<file path="src/rtl/riscv_pkg.sv">
// Shared RV32I constants and helpers for the pipeline.
// Provides opcodes, the NOP encoding and the B-type immediate decoder.
package riscv_pkg;

    localparam logic [6:0]  OPC_BRANCH = 7'b1100011;
    localparam logic [6:0]  OPC_JAL    = 7'b1101111;
    localparam logic [31:0] NOP_INSTR  = 32'h0000_0013;

    function automatic logic [31:0] b_imm(input logic [31:0] instr);
        b_imm = {{20{instr[31]}}, instr[7], instr[30:25],
                 instr[11:8], 1'b0};
    endfunction

endpackage

</file>
<file path="src/rtl/if_static_predictor.sv">
// Static backward-taken predictor for conditional branches.
// Pre-decodes the fetched word and yields a predicted target.
module if_static_predictor
    import riscv_pkg::*;
(
    input  logic [31:0] instr,
    input  logic [31:0] pc,
    output logic        pred_taken,
    output logic [31:0] pred_target
);

    logic unused_instr_bits;

    assign unused_instr_bits = ^instr[24:12];

    // backward branch when sign bit of the offset is set
    always_comb begin
        pred_taken  = (instr[6:0] == OPC_BRANCH) && instr[31];
        pred_target = pc + b_imm(instr);
    end

endmodule

</file>
<file path="src/rtl/if_stage.sv">
// Instruction-fetch stage: PC register and IF/ID pipeline register.
// Optional static branch prediction enabled by IF_STATIC_PREDICT_EN.
module if_stage #(
    parameter logic [31:0] RESET_PC  = 32'h0000_0000,
    parameter logic [31:0] NOP_INSTR = 32'h0000_0013
) (
    input  logic        clk,
    input  logic        rst_n,
    input  logic        stall,
    input  logic        flush,
    input  logic        redirect_valid,
    input  logic [31:0] redirect_pc,
    output logic [31:0] imem_addr,
    input  logic [31:0] imem_rdata,
    output logic        if_id_valid,
    output logic [31:0] if_id_pc,
    output logic [31:0] if_id_pc_plus4,
    output logic [31:0] if_id_instr,
    output logic        if_id_pred_taken
);

    logic [31:0] pc;
    logic [31:0] pc_plus4;
    logic [31:0] pc_next;
    logic        pred_taken;
    logic [31:0] pred_target;
    logic        unused_redirect_lsb;

    assign pc_plus4            = pc + 32'd4;
    assign imem_addr           = pc;
    assign unused_redirect_lsb = ^redirect_pc[1:0];

`ifdef IF_STATIC_PREDICT_EN
    if_static_predictor u_pred (
        .instr       (imem_rdata),
        .pc          (pc),
        .pred_taken  (pred_taken),
        .pred_target (pred_target)
    );
`else
    assign pred_taken  = 1'b0;
    assign pred_target = pc_plus4;
`endif

    // next-pc select: redirect beats stall beats prediction
    always_comb begin
        pc_next = pc_plus4;
        if (redirect_valid)
            pc_next = {redirect_pc[31:2], 2'b00};
        else if (stall)
            pc_next = pc;
        else if (pred_taken)
            pc_next = pred_target;
    end

    // pc register
    always_ff @(posedge clk or negedge rst_n) begin
        if (!rst_n)
            pc <= RESET_PC;
        else
            pc <= pc_next;
    end

    // IF/ID register: bubble on redirect/flush, hold on stall
    always_ff @(posedge clk or negedge rst_n) begin
        if (!rst_n) begin
            if_id_valid      <= 1'b0;
            if_id_pc         <= 32'd0;
            if_id_pc_plus4   <= 32'd0;
            if_id_instr      <= NOP_INSTR;
            if_id_pred_taken <= 1'b0;
        end else if (redirect_valid || flush) begin
            if_id_valid      <= 1'b0;
            if_id_instr      <= NOP_INSTR;
            if_id_pred_taken <= 1'b0;
        end else if (!stall) begin
            if_id_valid      <= 1'b1;
            if_id_pc         <= pc;
            if_id_pc_plus4   <= pc_plus4;
            if_id_instr      <= imem_rdata;
            if_id_pred_taken <= pred_taken;
        end
    end

endmodule

</file>
<file path="config.mk">
export PLATFORM = ihp-sg13g2
export DESIGN_NAME = if_stage
export DESIGN_NICKNAME = d
export VERILOG_FILES = /design/src/rtl/riscv_pkg.sv /design/src/rtl/if_static_predictor.sv /design/src/rtl/if_stage.sv
export SDC_FILE = /design/constraint.sdc
export NUM_CORES = 1
export LEC_CHECK = 0
export BUFFER_PORTS_ARGS = -buffer_cell sg13g2_buf_2
export CAP_MARGIN = 20
export CORE_MARGIN = 20
export CORE_UTILIZATION = 52
export DETAILED_ROUTE_END_ITERATION = 8
export PLACE_DENSITY = 0.93
export REMOVE_ABC_BUFFERS = 1
export SLEW_MARGIN = 25
export SYNTH_ARGS = -nofsm -noshare
export SYNTH_HDL_FRONTEND = slang
export SYNTH_HIERARCHICAL = 1
export SYNTH_SLANG_ARGS = --single-unit
</file>
<file path="constraint.sdc">
create_clock -name clk -period 1.78 [get_ports clk]
set_input_delay 0.356 -clock clk [delete_from_list [all_inputs] [get_ports clk]]
set_output_delay 0.356 -clock clk [all_outputs]
set_load 0.005 [all_outputs]
</file>
==> results of run 1 <==
## cells by family after synthesis
| group | after synthesis | share of synthesized area, % |
|---|---|---|
| other | 1 | 0.0696 |
| multiplexers | 28 | 4.87 |
| AND/OR/NAND/NOR | 165 | 13.8 |
| AO/OA/AOI/OAI | 95 | 8.79 |
| XOR/XNOR | 58 | 8.07 |
| flip-flops | 123 | 57.8 |
| buffers and inverters | 93 | 6.64 |
## registers in the layout, summed over array words and instances (netlist names)
register        cells
if_id_instr        32
if_id_pc           30
if_id_pc_plus4     30
imem_addr          30
if_id_valid         1
## worst min path at each step
stage | from | to | cells after the start
floorplan | if_id_instr[0] | if_id_instr[0] | 2
global placement | if_id_pc_plus4[18] | if_id_pc_plus4[18] | 2
detailed placement | if_id_pc_plus4[17] | if_id_pc_plus4[17] | 2
CTS | imem_rdata[1] | if_id_instr[1] | 2
global route | imem_rdata[1] | if_id_instr[1] | 2
finish | imem_rdata[1] | if_id_instr[1] | 2
## final cells by class
cell class	count	area [um2]	area share, %
Clock inverter	5	27.2	0.196
Timing Repair Buffer	271	2380	17.1
Sequential cell	123	6030	43.3
Clock buffer	49	1500	10.8
Multi-Input combinational cell	346	3710	26.6
Inverter	40	218	1.56
Tie cell	7	50.8	0.365
## cells in the mapped netlist
| cell | instances | share of area [%] |
|---|---|---|
| a22oi_1 | 29 | 3.0 |
| buf_8 | 3 | 0.68 |
| nor3_1 | 5 | 0.43 |
| dfrbpq_1 | 123 | 58 |
| a21o_1 | 1 | 0.12 |
| a21oi_1 | 2 | 0.17 |
| nand2b_1 | 1 | 0.087 |
| nor3_2 | 2 | 0.31 |
| inv_1 | 40 | 2.1 |
| nand3_1 | 22 | 1.9 |
| nor4_2 | 5 | 1.0 |
| nand4_1 | 15 | 1.6 |
| xor2_1 | 34 | 4.7 |
| buf_1 | 39 | 2.7 |
| o21ai_1 | 63 | 5.5 |
| nor2b_1 | 2 | 0.17 |
| nor2_1 | 12 | 0.83 |
| and2_1 | 5 | 0.43 |
| tielo | 1 | 0.070 |
| mux2_1 | 28 | 4.9 |
| or4_1 | 2 | 0.28 |
| buf_2 | 7 | 0.61 |
| buf_4 | 4 | 0.56 |
| nand2_1 | 89 | 6.2 |
| xnor2_1 | 24 | 3.3 |
| nor4_1 | 5 | 0.52 |
## critical path: cells and delay by family, from the launching register on
family                 cells  cell delay [ps]
XOR/XNOR                   1              140
buffers and inverters      1              180
AO/OA/AOI/OAI              1              100
flip-flops                 1              250
AND/OR/NAND/NOR            3              770
## per-stage QoR
| stage | total power [uW] | util [%] | hold WS, ps | cell area (um2) | std cells |
|---|---|---|---|---|---|
| floorplan | 4620 | - | 263 | 10000 | 516 |
| global placement | 5090 | 64.5 | 272 | 12400 | 786 |
| detailed placement | 5130 | 64.5 | 275 | 12400 | 787 |
| CTS | 8880 | 72.5 | 117 | 13900 | 841 |
| global route | 9120 | 72.5 | 122 | 13900 | 841 |
| finish | 8850 | 72.5 | 139 | 13900 | 841 |
## report_power, final
part           internal (uW)  total, uW  switching, uW
sequential              4170       4330            162
combinational            402        784            382
clock                   2670       3740           1070
total                   7240       8850           1610
## layer usage
layer	track usage (%)	vias up	share of wire (%)
Metal1	-	2534	-
Metal3	15.3	99	42
Metal4	0.216	0	3.0
Metal2	26.7	2281	54
Metal5	0	-	0
==> out/metrics.cfg, run 1 <==
[run_status]
status = finished, violations left
violations = max-fanout violations

[timing]
fin_ws_ps = 218
drv_fanout = 1
min_period_over_period_pct = 87.7
slew_headroom_pct = 83.8
finalSetupViolations = 0
tns_ps = 0
hold_viol = 0
post-route-min-period_ps = 1560
worst_pin_slew_ps = 405
drv_slew = 0
fmax_ghz = 0.640
rsz0062_at_grt = no
skew_ps = 10.9

[cts]
clock_latency_ps = 370
cts.path.max_buffers = 3
clock_sinks = 123
cts_resized = 0
clkTransAtPathRegs_ps = 20
cts_hold_buf = 0
htreeDepth = 5
numCtsBuffers = 49
cts_tree = built
clock-root-buffer = buf_8
cts_setup_buffers = 0

[drt]
viasPerCell = 5.84
drc_errors = 0
drtAntennaViolNets = 0
vias = 4914
routed-wl-metal4_um = 766
drt_iter0_drc = 253
metal3_length_um = 10700
wl_per_cell_um = 29.9
drtPass1Iterations = 4
wirelength_metal2_um = 13700
wl_um = 25200

[placed_design]
post-place-ws_ps = 256
portBuffers = 189
hpwlAfterDp_um = 19400
place_congestion = 0.593

[worst_setup_path]
worst_setup_path_start_kind = flip-flop
worstPathArrival_ps = 1800
critPathCaptureType = flip-flop
cp.required_ps = 2010
regToRegEndpoint = if_id_pc_plus4[28]
r2r_start = imem_addr[20]
rr_worst_depth = 6
criticalPathCategory = reg2reg
crit_slowest_cell = nor4_1
rrSetupSlack_ps = 220
crit_path_start = imem_addr[20]
crit_top_cell = nand4_1
crit_end = if_id_pc_plus4[28]
crit_fanout = 8
slowest_delay_ps = 380
crit_chain = nand4_1 -> nor4_1 -> buf_8 -> nand4_1 -> xor2_1 -> o21ai_1

[layout]
layout_commonest_cell = buf_2
areaGrowthSynthToFinish_pct = 33.4
fin_nets = 907
drive_gt1_share_pct = 30.7
diodes = 0
fillerInstances = 813
final_cell_mix = 196 x buf_2, 123 x dfrbpq_1, 89 x nand2_1

[die]
core_mm2 = 0.0192
start_util_pct = 54.3
die_w_um = 182
die_area_mm2 = 0.0330
ios = 199
fp.dieH_um = 182
rows = 36
taps = 0

[logic_synthesis]
avgSynthCellArea_um2 = 18.5
yosysUniqueCellTypes = 26
netlist_area_mm2 = 0.0104
synth-seq-cells = 123
yosysSeqAreaShare_pct = 57.8
ys_warn_count = 3
synth_cells = 563

[pwr]
p_leak_uw = 0.450
ir_drop_uv = 20000
power-per-cell-area_mw_per_mm2 = 636

[grt]
grt_pass1_vias = 5096
grt_use_total_pct = 10.2
grt-ovfl-total = 0
grt_max_degree = 17
antenna_found_initial = 0
grt_pass1_wl_um = 37900

[run]
cap_violations = 0

[hold_path]
hold_class = in2reg

Power figures use the tool's default switching activity.
==> inputs of run 2 (changes only) <==
- PLACE_DENSITY: 0.93 -> 0.82
==> out/metrics.cfg, run 2 (synthesis gave the netlist of run 1 again) <==
[run_status]
status = finished, violations left  ; unchanged
violations = max-fanout violations  ; unchanged

[grt]
metal3_usage_pct = 16.2  ; was 15.3%
metal4_usage_pct = 0.0946  ; was 0.216%
grt_max_degree = 17  ; unchanged
busiest_layer = Metal2  ; unchanged
grt_pass1_wl_um = 36900  ; was 37900 um
grt_pass1_vias = 5158  ; was 5096
grtUsagemetal2_pct = 23.9  ; was 26.7%
grt_use_total_pct = 9.84  ; was 10.2%
grt-ovfl-total = 0  ; unchanged
antenna_found_initial = 0  ; unchanged

[hold_path]
holdPathEnd = if_id_instr[1]  ; unchanged
hold_class = in2reg  ; unchanged
hold_depth = 2  ; unchanged
hp-start = imem_rdata[1]  ; unchanged

[worst_setup_path]
cp.required_ps = 2030  ; was 2010 ps
regToRegEndpoint = imem_addr[31]  ; was if_id_pc_plus4[28]
crit_slowest_cell = nor4_2  ; was nor4_1
criticalPathCategory = reg2reg  ; unchanged
r2r_start = imem_addr[11]  ; was imem_addr[20]
rrSetupSlack_ps = 300  ; was 220 ps
cp.buffers_inverters = 1  ; unchanged
worst_setup_path_start_kind = flip-flop  ; unchanged
slowest_delay_ps = 270  ; was 380 ps
crit_fanout = 6  ; was 8
crit_family = simple AND/OR/NAND/NOR gates  ; unchanged
critPathCaptureType = flip-flop  ; unchanged
crit_chain = nand4_1 -> buf_1 -> nor4_2 -> nand2_1 -> or4_1 -> nand3_1  ; was nand4_1 -> nor4_1 -> buf_8 -> nand4_1 -> xor2_1 -> o21ai_1
worstPathArrival_ps = 1730  ; was 1800 ps
rr_worst_depth = 6  ; unchanged

[layout]
layout_commonest_cell = buf_2  ; unchanged
final_cell_mix = 194 x buf_2, 123 x dfrbpq_1, 89 x nand2_1  ; was 196 x buf_2, 123 x dfrbpq_1, 89 x nand2_1
top_register = if_id_instr  ; unchanged
largest_register_ffs = 32  ; unchanged
areaGrowthSynthToFinish_pct = 32.4  ; was 33.4%
fin_nets = 900  ; was 907
drive_gt1_share_pct = 30.1  ; was 30.7%
diodes = 0  ; unchanged

[drt]
drt_iter0_drc = 205  ; was 253
metal3_length_um = 11400  ; was 10700 um
vias = 4932  ; was 4914
wirelength_metal2_um = 12500  ; was 13700 um
wl_per_cell_um = 29.2  ; was 29.9 um
drc_errors = 0  ; unchanged
viasPerCell = 5.91  ; was 5.84
routed-wl-metal4_um = 517  ; was 766 um
drtPass1Iterations = 4  ; unchanged
wl_um = 24400  ; was 25200 um
drtAntennaViolNets = 0  ; unchanged

[cts]
cts_tree = built  ; unchanged
cts_resized = 0  ; unchanged
cts.path.max_buffers = 3  ; unchanged
clock_latency_ps = 360  ; was 370 ps
clkTransAtPathRegs_ps = 20  ; about the same
numCtsBuffers = 49  ; unchanged
clock-root-buffer = buf_8  ; unchanged
cts_hold_buf = 0  ; unchanged
cts_setup_buffers = 0  ; unchanged
clock_sinks = 123  ; unchanged
htreeDepth = 5  ; unchanged

[pwr]
p_switching_uw = 1600  ; was 1610 uW
power-per-cell-area_mw_per_mm2 = 639  ; was 636 mW/mm2
power_frac_comb_pct = 8.7  ; was 8.9%
p_seq_share_pct = 49.1  ; was 48.9%
switching_share_pct = 18.1  ; was 18.2%
p_int_uw = 7230  ; was 7240 uW
power.share.clock_pct = 42.3  ; was 42.2%
p_leak_uw = 0.462  ; was 0.450 uW
ir_drop_uv = 7660  ; was 20000 uV
power_uw = 8830  ; was 8850 uW

[die]
core_mm2 = 0.0192  ; unchanged
ios = 199  ; unchanged
rows = 36  ; unchanged
die_w_um = 182  ; unchanged
taps = 0  ; unchanged
fp.dieH_um = 182  ; unchanged
die_area_mm2 = 0.0330  ; unchanged
start_util_pct = 54.3  ; unchanged

[timing]
slew_headroom_pct = 85.2  ; was 83.8%
rsz0062_at_grt = no  ; unchanged
worst_pin_slew_ps = 371  ; was 405 ps
min_period_over_period_pct = 83.4  ; was 87.7%
fmax_ghz = 0.674  ; was 0.640 GHz
drv_fanout = 1  ; unchanged
finalSetupViolations = 0  ; unchanged
drv_slew = 0  ; unchanged
skew_ps = 7.67  ; was 10.9 ps
whs_ps = 135  ; was 139 ps
hold_viol = 0  ; unchanged
post-route-min-period_ps = 1480  ; was 1560 ps
fin_ws_ps = 296  ; was 218 ps

[placed_design]
hpwlAfterDp_um = 19200  ; was 19400 um
portBuffers = 189  ; unchanged
place_congestion = 0.612  ; was 0.593
post-place-ws_ps = 247  ; was 256 ps

[run]
cap_violations = 0  ; unchanged

[run 2: changes by cell type in the layout (fill, tap and decap cells not counted), sizes merged]
cell	delta
buf	-7
[run 2: layout make-up]
class / instances / area (um2)
multi-input cells: 346 / 3710
clock inverters: 5 / 27.2
flip-flops and latches: 123 / 6030
fillers: 783 / 5390
inverters: 40 / 218
repair buffers: 264 / 2280
clock buffers: 49 / 1500
tie cells: 7 / 50.8
[run 2: how the worst max path moves through the flow]
stage,startpoint,depth (start not counted),slack (ps),to
4_1_cts,imem_addr[11],6,310,imem_addr[31]
3_3_place_gp,redirect_valid,7,280,if_id_instr[26]
3_5_place_dp,redirect_valid,7,250,if_id_instr[17]
2_1_floorplan,redirect_valid,2,-1160,if_id_pc[10]
6_report,imem_addr[11],6,300,imem_addr[31]
5_1_grt,imem_addr[11],6,160,if_id_pc_plus4[30]
[run 2: metal layers]
layer / vias to the layer above / part of all wire, %
Metal1: 2521 / -
Metal2: 2300 / 51
Metal3: 111 / 47
Metal4: 0 / 2.1
Metal5: - / 0
[run 2: power by group through the flow]
stage	Combinational, uW	Sequential, uW	Clock [uW]
2_1_floorplan	281	4340	0
3_3_place_gp	751	4340	0
3_5_place_dp	772	4360	0
4_1_cts	779	4340	3750
5_1_grt	851	4360	3890
6_report	764	4330	3730
[run 2: per-stage QoR]
step | std cells | TNS [ps] | utilization [%] | instance area [um2]
finish | 834 | 0 | 71.9 | 13800
CTS | 834 | 0 | 71.9 | 13800
detailed placement | 780 | 0 | 64.0 | 12300
global route | 834 | 0 | 71.9 | 13800
floorplan | 516 | -62430 | - | 10000
global placement | 780 | 0 | 64.0 | 12300
==> inputs of run 3 (changes only) <==
- CORE_UTILIZATION: 52 -> 47
- PLACE_DENSITY: 0.82 -> 0.78
- clock period: 1.78 -> 1.32 ns (I/O delays scaled with it)
==> out/metrics.cfg, run 3 (synthesis gave the netlist of run 1 again) <==
[cts]
clock-root-buffer = buf_8  ; unchanged
clkTransAtPathRegs_ps = 30  ; was 20 ps
cts_tree = built  ; unchanged
clock_sinks = 123  ; unchanged
clock_latency_ps = 360  ; about the same
numCtsBuffers = 49  ; unchanged
cts.path.max_buffers = 3  ; unchanged
cts_hold_buf = 0  ; unchanged
htreeDepth = 5  ; unchanged

[worst_setup_path]
crit_top_cell = nand4_1
cp.buffers_inverters = 2  ; was 1
critPathCaptureType = flip-flop  ; unchanged
crit_family = simple AND/OR/NAND/NOR gates  ; unchanged
rrSetupSlack_ps = 20  ; was 300 ps
crit_slowest_cell = dfrbpq_1  ; was nor4_2
slowest_delay_ps = 180  ; was 270 ps
worstPathArrival_ps = 1530  ; was 1730 ps
crit_fanout = 8  ; was 6
criticalPathCategory = reg2reg  ; unchanged
cp.required_ps = 1550  ; was 2030 ps
worst_setup_path_start_kind = flip-flop  ; unchanged
crit_chain = nand4_1 -> buf_2 -> nor4_2 -> buf_4 -> nand4_1 -> xor2_1 -> o21ai_1  ; was nand4_1 -> buf_1 -> nor4_2 -> nand2_1 -> or4_1 -> nand3_1

[timing]
tns_ps = 0  ; unchanged
drv_fanout = 1  ; unchanged
finalSetupViolations = 0  ; unchanged
rsz0062_at_grt = yes  ; was no
post-route-min-period_ps = 1300  ; was 1480 ps
fin_ws_ps = 15.6  ; was 296 ps
fmax_ghz = 0.767  ; was 0.674 GHz
skew_ps = 4.32  ; was 7.67 ps
hold_viol = 0  ; unchanged
min_period_over_period_pct = 98.8  ; was 83.4%
worst_pin_slew_ps = 249  ; was 371 ps
slew_headroom_pct = 90.1  ; was 85.2%
drv_slew = 0  ; unchanged

[drt]
viasPerCell = 5.79  ; was 5.91
wl_um = 25500  ; was 24400 um
drt_iter0_drc = 285  ; was 205
drtAntennaViolNets = 0  ; unchanged
drc_errors = 0  ; unchanged
vias = 5122  ; was 4932
wl_per_cell_um = 28.9  ; was 29.2 um
drtPass1Iterations = 4  ; unchanged

[pwr]
p_seq_share_pct = 48.4  ; was 49.1%
power-per-cell-area_mw_per_mm2 = 834  ; was 639 mW/mm2
p_switching_uw = 2170  ; was 1600 uW
ir_drop_uv = 28400  ; was 7660 uV
p_int_uw = 9790  ; was 7230 uW
switching_share_pct = 18.2  ; was 18.1%
power.share.clock_pct = 42.0  ; was 42.3%
p_leak_uw = 0.555  ; was 0.462 uW
power_frac_comb_pct = 9.6  ; was 8.7%

[die]
start_util_pct = 48.8  ; was 54.3%
die_w_um = 189  ; was 182 um
rows = 38  ; was 36
ios = 199  ; unchanged
fp.dieH_um = 189  ; was 182 um
taps = 0  ; unchanged
die_area_mm2 = 0.0357  ; was 0.0330 mm2
core_mm2 = 0.0214  ; was 0.0192 mm2

[layout]
final_cell_mix = 206 x buf_2, 121 x dfrbpq_1, 96 x buf_1  ; was 194 x buf_2, 123 x dfrbpq_1, 89 x nand2_1
drive_gt1_share_pct = 31.7  ; was 30.1%
top_register = if_id_instr  ; unchanged
areaGrowthSynthToFinish_pct = 37.5  ; was 32.4%
fillerInstances = 1013  ; was 783
largest_register_ffs = 32  ; unchanged
diodes = 0  ; unchanged
fin_nets = 950  ; was 900
layout_commonest_cell = buf_2  ; unchanged

[placed_design]
hpwlAfterDp_um = 19900  ; was 19200 um
portBuffers = 189  ; unchanged
post-place-ws_ps = -22.4  ; was 247 ps
place_congestion = 0.617  ; was 0.612

[run]
cap_violations = 0  ; unchanged

[run_status]
status = finished, violations left  ; unchanged
violations = max-fanout violations  ; unchanged

[grt]
grt_pass1_wl_um = 38200  ; was 36900 um
grt-ovfl-total = 0  ; unchanged
antenna_found_initial = 0  ; unchanged
grt_max_degree = 17  ; unchanged
grt_use_total_pct = 9.42  ; was 9.84%
grt_pass1_vias = 5290  ; was 5158

[hold_path]
hold_class = in2reg  ; unchanged

## run 3: cell types whose count changed in the layout (fill, tap and decap cells not counted), sizes merged
cell / previous run / this run
buf: 313 / 363
## run 3: final timing paths
| kind | start | end | depth (start not counted) |
|---|---|---|---|
| setup / recovery | imem_addr[9] | imem_addr[24] | 7 |
| hold / removal | imem_rdata[4] | if_id_instr[4] | 2 |
| setup reg to reg | imem_addr[9] | imem_addr[24] | 7 |
| hold reg to reg | if_id_pc_plus4[8] | if_id_pc_plus4[8] | 2 |
| max in group asynchronous | rst_n | if_id_pc[30] | 3 |
| min in group asynchronous | rst_n | if_id_pc_plus4[7] | 2 |
## run 3: repair_timing
item | 4_1_cts | 5_1_grt
pin swaps | 1 | 8
gates resized for setup | 1 | 13
endpoints found under the hold margin | 0 | 0
endpoints found under the setup margin | 6 | 22
gates cloned | 0 | 0
setup buffers | 1 | 10
## run 3: layer usage
metal / routed length, um / track usage, % / up-vias
Metal5: 0 / 0 / -
Metal4: 678 / 0 / 0
Metal3: 11700 / 15.3 / 118
Metal2: 13200 / 23.2 / 2389
Metal1: - / - / 2615
## run 3: stage by stage
| stage | std cells | hold WS, ps | instance area, um2 | util [%] | power [uW] |
|---|---|---|---|---|---|
| 4_1_cts | 874 | 27.5 | 14200 | 66.5 | 12000 |
| 2_1_floorplan | 516 | 263 | 10000 | - | 6230 |
| 3_3_place_gp | 819 | 272 | 12700 | 59.3 | 6920 |
| 6_report | 884 | 47.3 | 14300 | 67.1 | 12000 |
| 3_5_place_dp | 819 | 275 | 12700 | 59.3 | 6970 |
| 5_1_grt | 884 | 33.6 | 14300 | 67.1 | 12400 |
## run 3: layout make-up
cell class	count	area (um2)	share of cell area (%)
clock buffers	49	1500	10.5
flip-flops and latches	123	6030	42.0
clock inverters	5	27.2	0.190
multi-input cells	346	3730	26.0
tie cells	7	50.8	0.354
repair buffers	314	2790	19.4
inverters	40	218	1.52
## run 3: power groups by stage
stage / Sequential [uW] / Combinational (uW) / Clock [uW]
finish: 5790 / 1150 / 5020
global route: 5830 / 1270 / 5260
CTS: 5790 / 1160 / 5060
detailed placement: 5820 / 1150 / 0
global placement: 5800 / 1120 / 0
floorplan: 5850 / 379 / 0
